File: config.mk
export PLATFORM = asap7
export DESIGN_NAME = fifo_burst_reader
export DESIGN_NICKNAME = d
export VERILOG_FILES = /design/src/rtl/fifo_burst_reader.sv
export SDC_FILE = /design/constraint.sdc
export NUM_CORES = 1
export LEC_CHECK = 0
export BUFFER_PORTS_ARGS = -buffer_cell BUFx2_ASAP7_75t_R
export CAP_MARGIN = 25
export CORE_MARGIN = 1
export CORE_UTILIZATION = 46
export CORNER = BC
export CTS_BUF_LIST = BUFx8_ASAP7_75t_R
export CTS_CLUSTER_DIAMETER = 50
export CTS_CLUSTER_SIZE = 12
export DETAILED_ROUTE_END_ITERATION = 10
export HOLD_SLACK_MARGIN = 8.0
export PLACE_DENSITY = 0.63
export SLEW_MARGIN = 10
export SYNTH_ARGS = -nofsm -noshare
export SYNTH_HDL_FRONTEND = slang
export SYNTH_SLANG_ARGS = --single-unit
export TNS_END_PERCENT = 1
File: constraint.sdc
# times in ps, capacitances in fF
create_clock -name clk_i -period 382 [get_ports clk_i]
set_input_delay 19.1 -clock clk_i [delete_from_list [all_inputs] [get_ports clk_i]]
set_output_delay 19.1 -clock clk_i [all_outputs]
set_load 10 [all_outputs]
File: src/rtl/fifo_burst_reader.sv
// Read-side burst controller for fifo_sync: pulls a fixed number of words out of the FIFO and
// streams them downstream through a 2-entry skid buffer that absorbs the FIFO read latency.
module fifo_burst_reader #(
    parameter int unsigned WIDTH = 4,
    parameter int unsigned LEN_W = 8
) (
    input  logic             clk_i,
    input  logic             rst_ni,
    input  logic             start_i,
    input  logic [LEN_W-1:0] len_i,
    input  logic             abort_i,
    input  logic             empty_i,
    input  logic [WIDTH-1:0] rdata_i,
    output logic             r_en_o,
    output logic             out_valid_o,
    input  logic             out_ready_i,
    output logic [WIDTH-1:0] out_data_o,
    output logic             busy_o,
    output logic             done_o,
    output logic [LEN_W-1:0] count_o
);

    typedef enum logic [1:0] {StIdle, StRun, StDrain, StDone} state_e;

    state_e           state_q, state_d;
    logic [LEN_W-1:0] len_q, len_d;
    logic [LEN_W-1:0] issue_q, issue_d;
    logic [LEN_W-1:0] count_q, count_d;
    logic             inflight_q, inflight_d;
    logic [WIDTH-1:0] buf_q [2];
    logic [WIDTH-1:0] buf_d [2];
    logic             head_q, head_d;
    logic [1:0]       occ_q, occ_d;

    logic             pop;
    logic             r_en;
    logic             active;
    logic [1:0]       occ_after_pop;

    always_comb begin
        active        = (state_q == StRun) || (state_q == StDrain);
        pop           = (occ_q != 2'd0) && out_ready_i;
        occ_after_pop = occ_q - {1'b0, pop};
        // Credit counts the slot freed by this cycle's pop so streaming keeps one word per cycle.
        r_en = (state_q == StRun) && !abort_i && !empty_i && (issue_q < len_q) &&
               ((occ_after_pop + {1'b0, inflight_q}) < 2'd2);

        state_d    = state_q;
        len_d      = len_q;
        issue_d    = issue_q;
        count_d    = count_q;
        inflight_d = r_en;
        buf_d      = buf_q;
        head_d     = head_q;
        occ_d      = occ_q + {1'b0, inflight_q} - {1'b0, pop};

        // Word read last cycle lands at the tail; credit rules keep occ_q <= 1 here.
        if (inflight_q) begin
            buf_d[head_q ^ occ_q[0]] = rdata_i;
        end
        if (pop) begin
            head_d = ~head_q;
            if (count_q < len_q) begin
                count_d = count_q + 1'b1;
            end
        end
        if (r_en) begin
            issue_d = issue_q + 1'b1;
        end

        unique case (state_q)
            StIdle: begin
                if (start_i && !abort_i) begin
                    len_d   = len_i;
                    issue_d = '0;
                    count_d = '0;
                    state_d = (len_i == '0) ? StDone : StRun;
                end
            end
            StRun: begin
                if (issue_d == len_q) begin
                    state_d = StDrain;
                end
            end
            StDrain: begin
                if (count_d == len_q) begin
                    state_d = StDone;
                end
            end
            StDone: begin
                state_d = StIdle;
            end
            default: state_d = StIdle;
        endcase

        // Abort drops buffered and in-flight words; the delivered count is kept.
        if (abort_i && active) begin
            state_d    = StIdle;
            occ_d      = 2'd0;
            inflight_d = 1'b0;
        end
    end

    always_ff @(posedge clk_i or negedge rst_ni) begin
        if (!rst_ni) begin
            state_q    <= StIdle;
            len_q      <= '0;
            issue_q    <= '0;
            count_q    <= '0;
            inflight_q <= 1'b0;
            buf_q      <= '{default: '0};
            head_q     <= 1'b0;
            occ_q      <= 2'd0;
        end else begin
            state_q    <= state_d;
            len_q      <= len_d;
            issue_q    <= issue_d;
            count_q    <= count_d;
            inflight_q <= inflight_d;
            buf_q      <= buf_d;
            head_q     <= head_d;
            occ_q      <= occ_d;
        end
    end

    assign r_en_o      = r_en;
    assign out_valid_o = (occ_q != 2'd0);
    assign out_data_o  = buf_q[head_q];
    assign busy_o      = active;
    assign done_o      = (state_q == StDone);
    assign count_o     = count_q;

endmodule

Word-level counts from Yosys, hierarchy flattened
Cells that the tools add are included.
{ "totals": {"output_inout_bits": 16, "input_bits": 18, "reg_bits": 38} }
{ "op_classes": {"n_lt_le_gt_ge": 6, "muxes": 21, "n_addsub": 6, "n_reduce_logical": 16, "eq_ne": 8, "bitwise_logic": 4} }
{ "ops": {"columns": ["cell", "count"], "rows": [
  ["$mux 8", 7],
  ["$add 8x1->8 const B", 2],
  ["$eq 8x8->1", 2],
  ["$lt 8x8->1", 2],
  ["$mux 4", 4],
  ["$mux 2", 6],
  ["$bwmux 8", 1],
  ["$logic_and 1x1->1", 8],
  ["$logic_not 8->1", 1],
  ["$pmux 2 s4", 1],
  ["$ne 3x1->1 const B", 2],
  ["$add 2x1->2", 2],
  ["$demux 4 s1", 1],
  ["$eq 2x2->1 const B", 2],
  ["$ge 2x2->1 const B", 2],
  ["$not 1->2", 2],
  ["$sub 2x1->2", 2],
  ["$ne 3x3->1 const B", 1],
  ["$reduce_and 3->1", 1],
  ["$eq 2x1->1 const B", 1],
  ["$logic_not 1->1", 2],
  ["$logic_not 2->1", 1],
  ["$lt 2x1->1 const B", 1],
  ["$lt 2x2->1 const B", 1],
  ["6 further kinds", 6]
]} }

Logic depth before layout (Yosys ltp)
Gate-level depths: netlist of the first run.
{ "depth": {"word_depth": 11, "ltp_mapped": 10} }

Worst setup path before layout of the first run
OpenSTA, ideal clock, no wires.
{ "synth_path": {"path_type": "flip-flop to flip-flop", "from": "reg occ_q[0]", "to": "reg state_q[0]", "period_less_slack_ps": 298.5, "path_slack_ps": 83.5, "t_required_ps": 376.3, "arrival_time_ps": 292.8, "setup_time_ps": 5.7, "n_path_buf": 1, "path_stages_with_launch": 11, "cell_sequence": "DFFASRHQNx1 BUFx6f OR4x1 OA211x2 AOI211x1 AND3x1 AND4x2 XNOR2x2 XNOR2x2 OR5x1 AO221x2"} }
{ "synth_between": {"elab_chain_len": 10, "elab_cells_between_ends": 13} }
{ "synth_rtl": {"columns": ["item", "line_no", "rtl"], "rows": [
  ["start: declaration", "33", "logic [1:0] occ_q, occ_d;"],
  ["start signal: assignment", "113", "occ_q <= 2'd0;"],
  ["start signal: assignment", "122", "occ_q <= occ_d;"],
  ["$reduce_bool 2->1", "42", "pop = (occ_q != 2'd0) && out_ready_i;"],
  ["$logic_and 1x1->1", "42", null],
  ["$sub 2x1->2", "43", "occ_after_pop = occ_q - {1'b0, pop};"],
  ["$add 2x1->2", "46", "((occ_after_pop + {1'b0, inflight_q}) < 2'd2);"],
  ["$lt 2x2->1", "46", null],
  ["$logic_and 1x1->1", "45", "r_en = (state_q == StRun) && !abort_i && !empty_i && (issue_q < len_q) &&"],
  ["$mux 8", "67", "if (r_en) begin"],
  ["$eq 8x8->1", "81", "if (issue_d == len_q) begin"],
  ["$ne 3x1->1 (no line)", null, null],
  ["$reduce_and 3->1 (no line) *", null, null],
  ["end signal: assignment", "106", "state_q <= StIdle;"],
  ["end signal: assignment", "115", "state_q <= state_d;"],
  ["end: declaration", "25", "state_e state_q, state_d;"]
]} }
Mark *: on every way between the ends. The rest lies on a longest branch, timed or not.
A chain may end at the register's enable or synchronous reset.

Worst setup path after layout of the first run
{ "layout_path": {"from": "reg inflight_q", "to": "reg state_q[0]"} }
{ "layout_between": {"elab_chain_len": 7} }
{ "layout_rtl": {"columns": ["item", "line_no", "rtl"], "rows": [
  ["start: declaration", "29", "logic inflight_q, inflight_d;"],
  ["start signal: assignment", "119", "inflight_q <= inflight_d;"],
  ["$add 2x1->2", "46", null],
  ["$lt 2x2->1", "46", null],
  ["$logic_and 1x1->1", "45", null],
  ["$mux 8", "67", null],
  ["$eq 8x8->1", "81", null],
  ["$ne 3x1->1 (no line)", null, null],
  ["$reduce_and 3->1 (no line)", null, null]
]} }
Every way passes these cells.

==> results.tsv, run 1 <==
stage	metric	value	unit
place	gpl congestion	0.543	
final_layout	fraction of layout cells with a size suffix above 1	0.366	
timing	min cycle time layout	321	ps
floorplanning	Initial Util	0.469	
floorplanning	FP Rows	34	
clock_network	CTS tree	done	
worst_setup_path	WS Path Type	reg -> reg	
power	P_leak	24.8	nW
floorplanning	core area	84.8	µm²
worst_setup_path	critical path startpoint category	flop	
timing	setup violators final	0	
clock_network	Root Driver	BUFx8	
timing	Final Slew Violations	0	
run_status	status	complete, no violations	
synthesis	Synth warnings	1	
power	sw frac	0.437	
final_layout	ANT cells	0	
power	power density over cell area	19300	mW/mm²
synthesis	mapped cell area	39.7	µm²
power	Clock power frac	0.136	
power	worst vdd ir	4.45	mV
worst_setup_path	delay-heaviest family, CP	simple AND/OR/NAND/NOR gates	
worst_setup_path	slowest CP cell	DFFASRHQNx1	
worst_setup_path	Critical Path RT	414	ps
synthesis	XOR/XNOR Fraction of Synth Area	0.130	
synthesis	post-synth cell types	34	
timing	TNS Setup	0	ps
worst_setup_path	most frequent CP cell	XNOR2x2	
power	Net Sw Power	395	µW
final_layout	synth-to-layout area growth	17.6	%
drt	drt first-iter violations	68	
worst_setup_path	worst endpoint data arrival time	353	ps
synthesis	post-synthesis sequential area ratio	0.363	
grt	vias in the first global route	2728	
drt	DRC	0	
synthesis	Compound-Gate Fraction of Synth Area	0.193	
final_layout	Fillers	472	
synthesis	simple logic cell fraction of the synthesized area	0.249	
drt	Final ANT Viol Nets	0	
grt	first-pass GRT wire length	1260	µm
final_layout	Reg area	14.4	µm²
synthesis	Syn Inst Count	291	
final_layout	Multi-input gate area	22.7	µm²
final_layout	Layout Nets	386	
synthesis	average cell area after synthesis	0.137	µm²
worst_setup_path	CP peak stage delay	65	ps
floorplanning	IO Pins	34	
drt	M3 wire len	385	µm
grt	gr ovfl total	0	
worst_setup_path	critical path capture point type	flop	
worst_setup_path	crit-path cells	OR4x1, OA211x2, AOI211x1, AND3x1, AND4x2, XNOR2x2, XNOR2x2, OR5x1, AO221x2	
final_layout	fin util	0.551	
worst_setup_path	crit path max fanout	8	
clock_network	H-tree Lvls	2	
final_layout	most common cell after layout, fill and taps aside	BUFx2	
clock_network	worst skew pair latency	37	ps
grt	largest net degree at the start of global routing	39	
power	sequential power share	0.294	
timing	RSZ-0062 raised after global routing	false	
floorplanning	die span in y	11.3	µm
clock_network	worst-case clock buffer depth	2	
drt	WL final	768	µm
drt	via-per-instance ratio	6.38	
clock_network	clock sink total	38	
floorplanning	Die Area	128	µm²
place	dpl hpwl	592	µm
timing	period utilisation layout	0.841	
power	P_int	508	µW
power	Gate power share	0.570	
timing	Layout Skew	2.07	ps
synthesis	main combinational cell family by area after synthesis	simple AND/OR/NAND/NOR gates	
final_layout	Final Cell Area	46.7	µm²
timing	Max Fclk	3110	MHz
final_layout	most frequent cells in the layout	BUFx2, DFFASRHQNx1, TIEHIx1, INVx1, XNOR2x2	
synthesis	post-synthesis adder-cell area fraction	0	
clock_network	TritonCTS Buffers	5	
timing	final setup margin	60.8	ps
drt	DR pass1 iterations	3	
drt	DR vias	2788	
worst_setup_path	WP buf/inv	0	
timing	Final Hold Vio Count	0	
floorplanning	DIE WIDTH	11.3	µm
flow_run	max capacitance violation total	0	
drt	DR WL/cell	1.76	µm
place	Port Buffers	33	
place	Placed Area	44.7	µm²
hold_path	hold crit path type	in -> reg	
clock_network	Worst-path clk slew	13	ps
drt	highest metal used	M5	
clock_network	post-cts gate resize count	0	
timing	Slew @ Worst Pin	131	ps
drt	WL M4	64	µm
grt	gr usage total	0.0779	
timing	relative slew slack	0.590	
synthesis	#FFs+latches synth	38	
drt	wl on M2	302	µm
place	Setup WS pre-CTS	63.4	ps
==> layout make-up <==
class,instances,share of cell area
clock buffers,5,0.0187
clock inverters,3,0.00531
flip-flops and latches,38,0.308
repair buffers,45,0.0702
inverters,35,0.0328
multi-input cells,205,0.487
tie cells,38,0.0356
well taps,68,0.0424
==> power by group through the flow <==
| stage | logic (mW) | clock network, mW | registers (mW) |
|---|---|---|---|
| 2_1_floorplan | 0.494 | 0 | 0.232 |
| 3_3_place_gp | 0.510 | 0 | 0.268 |
| 3_5_place_dp | 0.512 | 0 | 0.269 |
| 4_1_cts | 0.517 | 0.125 | 0.266 |
| 5_1_grt | 0.536 | 0.128 | 0.271 |
| 6_report | 0.515 | 0.123 | 0.266 |
==> synthesized netlist by cell type (all sizes together) <==
library cell | n | area [µm²]
AND2 | 21 | 1.84
AND3 | 14 | 1.22
AND4 | 5 | 0.525
AO21 | 19 | 1.66
AO211 | 2 | 0.467
AO22 | 4 | 0.525
AO221 | 1 | 0.160
AO32 | 1 | 0.117
AOI21 | 7 | 0.816
AOI211 | 2 | 0.350
AOI22 | 2 | 0.292
BUF | 12 | 1.02
DFFASRHQN | 38 | 14.4
INV | 35 | 1.53
NAND2 | 17 | 1.49
NOR2 | 17 | 1.49
NOR3 | 3 | 0.481
OA21 | 16 | 1.63
OA211 | 6 | 0.700
OA221 | 1 | 0.233
OAI21 | 5 | 0.583
OAI22 | 1 | 0.146
OR2 | 1 | 0.0875
OR3 | 14 | 1.27
OR4 | 10 | 1.04
OR5 | 4 | 0.467
TIEHI | 1 | 0.0437
XNOR2 | 23 | 3.70
XOR2 | 9 | 1.44
==> cells by family after synthesis <==
logic type | after synthesis
buffers and inverters | 47
xor gates and xnor gates | 32
other | 1
DFF | 38
AOI/OAI and AO/OA | 67
and+or+nand+nor | 106
==> worst paths after layout <==
path | end | cells past startpoint | slack, ps | start
setup / recovery | state_q[0]$_DFFE_PN0P_ | 9 | 61 | inflight_q$_DFF_PN0_
hold / removal | buf_q[7]$_DFFE_PN0P_ | 3 | 9 | rdata_i[3]
setup reg to reg | state_q[0]$_DFFE_PN0P_ | 9 | 61 | inflight_q$_DFF_PN0_
hold reg to reg | buf_q[0]$_DFFE_PN0P_ | 2 | 49 | buf_q[0]$_DFFE_PN0P_
max in group asynchronous | head_q$_DFFE_PN0P_ | 2 | 339 | rst_ni
min in group asynchronous | issue_q[1]$_DFF_PN0_ | 2 | 16 | rst_ni
==> worst min-delay path: stages <==
cell and delay, ps:
BUFx2 10, BUFx2 13, AO21x1 15
==> layer usage <==
layer | vias up | track usage
M1 | 1101 | -
M2 | 1537 | 0.179
M3 | 132 | 0.162
M4 | 18 | 0.0197
M5 | 0 | 0.0168
M6 | 0 | 0
M7 | - | 0
==> metrics by stage <==
stage / hold slack [ps] / power (mW) / instances
6_report: 8.78 / 0.904 / 437
2_1_floorplan: 2.20 / 0.726 / 328
3_5_place_dp: 35.4 / 0.781 / 417
5_1_grt: 8.28 / 0.935 / 437
3_3_place_gp: 35.2 / 0.778 / 417
4_1_cts: 8.11 / 0.907 / 437
==> registers in the layout, summed over array words and instances, names as in the netlist <==
signal      cells
occ_q           2
head_q          1
inflight_q      1
len_q           8
buf_q           8
issue_q         8
count_o         8
state_q         2
==> timing repair <==
action,CTS,global route
setup endpoints to repair,0,0
endpoints found under the hold margin,15,0
hold buffers,12,0
setup buffers,0,0
Note: power is estimated with default switching activity, not from simulation.
==> run 2, diff against run 1 <==
PLACE_DENSITY = 0.65   (was 0.63)
clock period = 260 ps   (was 382 ps; I/O delays follow)
==> run 2 against run 1 <==
The run now ends with setup timing unresolved. Sequential share of layout area down 3.8 points. Clock skew increased by 0.74 ps. Wire length increased by 7.0%. Largest power group unchanged.
==> results.tsv, run 2 (same netlist as run 1, synthesis figures left out) <==
stage	metric	value	unit	change
run_status	status	finished, violations left		
run_status	failing checks	setup timing		
timing	RSZ-0062 raised after global routing	true		
grt	first-pass GRT wire length	1330	µm	+5.6%
drt	drt first-iter violations	59		-13%
timing	relative slew slack	0.595		+0.00547
final_layout	Reg area	14.4	µm²	unchanged
worst_setup_path	critical path startpoint category	flop		
timing	final setup margin	-20.9	ps	-81.7 ps
power	Clock power frac	0.122		-0.014
floorplanning	DIE WIDTH	11.3	µm	unchanged
power	Design Power	1.48	mW	+64%
timing	period utilisation layout	1.08		+0.240
clock_network	worst skew pair latency	38	ps	about the same
drt	DR WL/cell	1.61	µm	-8.1%
timing	Max Fclk	3560	MHz	+14%
final_layout	Fillers	493		+4.4%
timing	Hold WS	7.42	ps	-1.36 ps
floorplanning	IO Pins	34		unchanged
grt	gr ovfl total	0		unchanged
worst_setup_path	worst endpoint data arrival time	314	ps	-40 ps
place	Setup WS pre-CTS	-19.4	ps	-82.8 ps
power	worst vdd ir	9.04	mV	+100%
clock_network	Root Driver	BUFx8		
power	Net Sw Power	613	µW	+55%
final_layout	final cell count without fillers	509		+16%
drt	DR vias	3105		+11%
grt	vias in the first global route	2949		+8.1%
power	sequential power share	0.231		-0.063
clock_network	H-tree Lvls	2		unchanged
floorplanning	die span in y	11.3	µm	unchanged
worst_setup_path	WS Path Type	reg -> reg		
timing	min cycle time layout	281	ps	-40.3 ps
clock_network	worst-case clock buffer depth	2		unchanged
timing	Final Slew Violations	0		unchanged
drt	M3 wire len	415	µm	+7.8%
final_layout	Layout Nets	458		+19%
power	P_int	868	µW	+71%
hold_path	hold crit path type	in -> async		
place	Port Buffers	33		unchanged
drt	WL M4	64	µm	unchanged
power	P_leak	32.7	nW	+32%
grt	gr usage total	0.0826		+0.00471
floorplanning	Die Area	128	µm²	unchanged
final_layout	most frequent cells in the layout	BUFx3, BUFx2, DFFASRHQNx1, TIEHIx1, INVx1		
place	Placed Cells	482		+16%
worst_setup_path	Critical Path RT	293	ps	-121 ps
drt	WL final	822	µm	+7.0%
clock_network	Worst-path clk slew	13	ps	about the same
place	gpl congestion	0.540		-0.52%
power	Gate power share	0.647		+0.077
flow_run	max capacitance violation total	0		unchanged
worst_setup_path	critical path capture point type	flop		
drt	wl on M2	324	µm	+7.3%
power	sw frac	0.414		-0.0233
place	dpl hpwl	651	µm	+9.8%
timing	setup violators final	2		+2
clock_network	CTS tree	done		
floorplanning	FP Rows	34		unchanged
worst_setup_path	R2R Setup Slk	-21	ps	-82 ps
timing	Layout Skew	2.81	ps	+0.740 ps
clock_network	TritonCTS Buffers	5		unchanged
timing	Final Hold Vio Count	0		unchanged
drt	Final ANT Viol Nets	0		unchanged
grt	largest net degree at the start of global routing	39		unchanged
floorplanning	core area	84.8	µm²	unchanged
power	power density over cell area	27800	mW/mm²	+44%
final_layout	most common cell after layout, fill and taps aside	BUFx3		
worst_setup_path	crit path max fanout	3		-5
final_layout	Multi-input gate area	22.9	µm²	+0.77%
floorplanning	Initial Util	0.469		unchanged
drt	DRC	0		unchanged
timing	TNS Setup	-34.1	ps	-34.1 ps
final_layout	fraction of layout cells with a size suffix above 1	0.472		+0.106
drt	DR pass1 iterations	3		unchanged
drt	via-per-instance ratio	6.10		-4.4%
clock_network	clock sink total	38		unchanged
final_layout	synth-to-layout area growth	33.9	%	
final_layout	ANT cells	0		unchanged
timing	Slew @ Worst Pin	129	ps	-1.75 ps
run 2: power groups by stage:
stage | clock network [mW] | logic, mW | registers [mW]
floorplan | 0 | 0.725 | 0.341
global placement | 0 | 0.945 | 0.346
detailed placement | 0 | 0.949 | 0.348
CTS | 0.183 | 0.960 | 0.343
global route | 0.188 | 0.993 | 0.348
finish | 0.180 | 0.958 | 0.343
run 2: final timing paths:
kind | startpoint | endpoint | depth (start not counted)
worst max-delay path | occ_q[1]$_DFF_PN0_ | state_q[0]$_DFFE_PN0P_ | 10
worst min-delay path | rst_ni | issue_q[1]$_DFF_PN0_ | 2
worst max register to register | occ_q[1]$_DFF_PN0_ | state_q[0]$_DFFE_PN0P_ | 10
worst min register to register | buf_q[0]$_DFFE_PN0P_ | buf_q[0]$_DFFE_PN0P_ | 2
max in group asynchronous | rst_ni | len_q[7]$_DFFE_PN0P_ | 2
min in group clk_i | abort_i | state_q[1]$_DFFE_PN0P_ | 4
run 2: metal layers:
layer  up-vias  share of wire  track usage
M5           0          0.019       0.0164
M3         140           0.50        0.175
M2        1699           0.39        0.189
M4          20          0.078       0.0200
M6           0              0            0
M1        1246              -            -
M7           -              0            0
run 2: cell type report:
class	instances	share of cell area
multi-input combinational	205	0.430
tap	68	0.0373
sequential	38	0.271
tie	38	0.0312
clock buffer	5	0.0164
inverter	35	0.0288
timing repair buffer	117	0.181
clock inverter	3	0.00466
run 2: timing repair:
item,in CTS,in global routing
hold endpoints to repair,57,0
endpoints found under the setup margin,3,3
setup buffers,1,0
pin swaps,3,1
gates resized for setup,2,0
hold buffers,18,0
run 2: critical path: stages, from the launching register on:
cell	delay, ps
DFFASRHQNx1	43
BUFx3	18
OAI21x1	8
OA211x2	31
AO211x2	19
OR4x1	28
OA21x2	20
OR3x1	19
OA211x2	26
OR5x1	36
AO221x2	27
run 2: metrics by stage:
step            util  area (µm²)
5_1_grt        0.628        53.2
6_report       0.628        53.2
4_1_cts        0.628        53.2
3_3_place_gp   0.596        50.5
3_5_place_dp   0.596        50.5
2_1_floorplan      -        41.3
==> run 3, diff against run 2 <==
ABC_AREA = 1   (was unset)
PLACE_DENSITY = 0.64   (was 0.65)
==> run 3 against run 2 <==
The flow still finishes with violations (setup timing). Total power is 27% higher. Die area is 21% higher. Cell count grew 25%. Combinational power increased by 41%. Fmax up 5.6%. Critical path depth increased by 5. Critical endpoint unchanged. Highest routed layer unchanged.
==> results.tsv, run 3 <==
stage	metric	value	unit	change
power	Design Power	1.88	mW	+27%
clock_network	H-tree Lvls	2		unchanged
drt	DR vias	3659		+18%
timing	period utilisation layout	1.02		-0.0577
clock_network	clock sink total	38		unchanged
floorplanning	FP Rows	38		+12%
synthesis	top post-synthesis cells by count	NAND2x1, NOR2x1, INVx1		
final_layout	Fillers	570		+16%
run_status	status	finished, violations left		
grt	largest net degree at the start of global routing	39		unchanged
synthesis	Syn Inst Count	403		+38%
grt	gr usage total	0.0787		-0.00387
floorplanning	IO Pins	34		unchanged
drt	Final ANT Viol Nets	0		unchanged
drt	M3 wire len	469	µm	+13%
worst_setup_path	critical path capture point type	flop		
final_layout	Final Cell Area	64.7	µm²	+22%
synthesis	#FFs+latches synth	38		unchanged
drt	DRC	0		unchanged
place	gpl congestion	0.561		+3.8%
place	Port Buffers	33		unchanged
grt	first-pass GRT wire length	1570	µm	+18%
worst_setup_path	crit path max fanout	4		+1
synthesis	FFs w/ async S/R, synth	1.00		unchanged
drt	wl on M2	364	µm	+12%
timing	final setup margin	-5.93	ps	+15.0 ps
synthesis	most common cell in the netlist	NAND2x1		
run_status	failing checks	setup timing		
synthesis	mapped cell area	50.1	µm²	+26%
timing	relative slew slack	0.582		-0.0136
power	Gate power share	0.716		+0.069
final_layout	synth-to-layout area growth	29.2	%	
worst_setup_path	R2R depth	15		+5
worst_setup_path	reg2reg end	state_q[0]$_DFFE_PN0P_		
drt	WL M4	60	µm	-6.3%
floorplanning	Initial Util	0.471		+0.00252
power	sw frac	0.475		+0.0609
timing	Layout Skew	2.19	ps	-0.625 ps
timing	Max Fclk	3760	MHz	+5.6%
synthesis	Synth area leaders	DFFASRHQNx1, NAND2x1, NOR2x1		
synthesis	Synth warnings	1		unchanged
synthesis	post-synthesis sequential area ratio	0.287		-0.0752
final_layout	ANT cells	0		unchanged
final_layout	fraction of layout cells with a size suffix above 1	0.393		-0.0788
grt	vias in the first global route	3599		+22%
hold_path	hold crit path type	in -> async		
power	worst vdd ir	12.6	mV	+39%
place	dpl hpwl	747	µm	+15%
final_layout	Layout Nets	577		+26%
floorplanning	Die Area	155	µm²	+21%
power	Clock power frac	0.096		-0.026
timing	Slew @ Worst Pin	134	ps	+4.34 ps
place	Placed Cells	589		+22%
worst_setup_path	R2R Setup Slk	-6	ps	+15 ps
synthesis	top-area cell type share of the netlist area	0.287		-0.0752
grt	gr ovfl total	0		unchanged
flow_run	max capacitance violation total	0		unchanged
power	P_leak	39.3	nW	+20%
timing	Final Hold Vio Count	0		unchanged
worst_setup_path	worst endpoint data arrival time	289	ps	-24 ps
clock_network	Root Driver	BUFx8		
clock_network	TritonCTS Buffers	5		unchanged
final_layout	most frequent cells in the layout	BUFx3, BUFx2, NAND2x1, NOR2x1, INVx1		
power	power density over cell area	29100	mW/mm²	+4.5%
timing	setup violators final	2		unchanged
timing	RSZ-0062 raised after global routing	true		
synthesis	Post-synth top flop	DFFASRHQNx1		
worst_setup_path	R2R Path Start	len_q[7]$_DFFE_PN0P_		
clock_network	Worst-path clk slew	13	ps	about the same
synthesis	average cell area after synthesis	0.124	µm²	-8.9%
worst_setup_path	WS Path Type	reg -> reg		
power	P_int	989	µW	+14%
place	Placed Area	60.0	µm²	+19%
clock_network	worst skew pair latency	37	ps	about the same
final_layout	most common cell after layout, fill and taps aside	BUFx3		
drt	drt first-iter violations	51		-14%
clock_network	worst-case clock buffer depth	2		unchanged
floorplanning	core area	106	µm²	+25%
drt	DR pass1 iterations	4		+1
drt	via-per-instance ratio	5.75		-5.7%
worst_setup_path	Critical Path RT	283	ps	-9 ps
timing	Final Slew Violations	0		unchanged
drt	WL final	915	µm	+11%
timing	Hold WS	7.72	ps	+0.294 ps
timing	min cycle time layout	266	ps	-15.0 ps
floorplanning	DIE WIDTH	12.4	µm	+10%
synthesis	post-synth cell types	33		-2.9%
floorplanning	die span in y	12.4	µm	+10%
clock_network	CTS tree	done		
power	sequential power share	0.189		-0.042
worst_setup_path	critical path startpoint category	flop		
power	Net Sw Power	894	µW	+46%
drt	DR WL/cell	1.44	µm	-11%
place	Setup WS pre-CTS	-7.10	ps	+12.3 ps
synthesis	cell taking the most area after synthesis	DFFASRHQNx1		
final_layout	final cell count without fillers	636		+25%
-- run 3: cell type report --
| type | instances | area [µm²] | area share |
|---|---|---|---|
| Clock buffer | 5 | 0.875 | 0.0135 |
| Clock inverter | 3 | 0.248 | 0.00383 |
| Inverter | 57 | 2.76 | 0.0426 |
| Multi-Input combinational cell | 286 | 31.5 | 0.486 |
| Sequential cell | 38 | 14.4 | 0.222 |
| Tap cell | 76 | 2.22 | 0.0342 |
| Tie cell | 38 | 1.66 | 0.0257 |
| Timing Repair Buffer | 133 | 11.1 | 0.172 |
-- run 3: repair_timing --
action	4_1_cts	5_1_grt
gates cloned	0	0
setup endpoints to repair	2	2
gates resized for setup	2	5
endpoints found under the hold margin	58	0
hold buffers	27	0
setup buffers	3	9
pin swaps	4	6
-- run 3: how the worst max path moves through the flow --
stage / from / endpoint
after detailed placement: len_q[3]$_DFFE_PN0P_ / state_q[0]$_DFFE_PN0P_
after floorplan: count_o[7]$_DFF_PN0_ / state_q[0]$_DFFE_PN0P_
final: len_q[7]$_DFFE_PN0P_ / state_q[0]$_DFFE_PN0P_
after CTS: len_q[6]$_DFFE_PN0P_ / state_q[0]$_DFFE_PN0P_
after global routing: len_q[5]$_DFFE_PN0P_ / state_q[0]$_DFFE_PN0P_
after global placement: len_q[3]$_DFFE_PN0P_ / state_q[1]$_DFFE_PN0P_
-- run 3: layer usage --
metal	GRT usage	share of wire	vias up
M1	-	-	1510
M2	0.183	0.40	1988
M3	0.164	0.51	136
M4	0.0174	0.066	25
M5	0.0188	0.023	0
M6	0	0	0
M7	0	0	-
-- run 3: logic make-up after synthesis --
group | Yosys count | share of synthesized area
DFF | 38 | 0.287
xor gates and xnor gates | 28 | 0.0916
other | 1 | 0.000873
AOI/OAI and AO/OA | 78 | 0.169
buffers and inverters | 78 | 0.0963
and+or+nand+nor | 180 | 0.355
-- run 3: power by group through the flow --
stage          Clock, mW  Sequential [mW]  Combinational (mW)
2_1_floorplan          0            0.331                1.06
3_3_place_gp           0            0.361                1.26
3_5_place_dp           0            0.362                1.27
4_1_cts            0.183            0.356                1.30
5_1_grt            0.189            0.360                1.40
6_report           0.180            0.355                1.35
-- run 3: per-stage QoR --
step                 util  TNS (ps)
finish              0.609     -11.8
global route        0.609     -31.3
CTS                 0.598     -7.85
detailed placement  0.564     -14.2
global placement    0.564     -6.76
floorplan               -         0
-- run 3: critical path: stages (launching register included) --
cell         delay (ps)
DFFASRHQNx1          45
BUFx3                19
XNOR2x2              28
NAND2x2              12
NOR2x2               12
NAND2x2              24
NAND2x2              14
NOR2x1               11
OAI21x1               9
NAND2x1              10
OAI21x1              10
NOR2x1               10
NAND2x1              11
AOI21x1              14
NAND2x2               9
OAI21x1               9
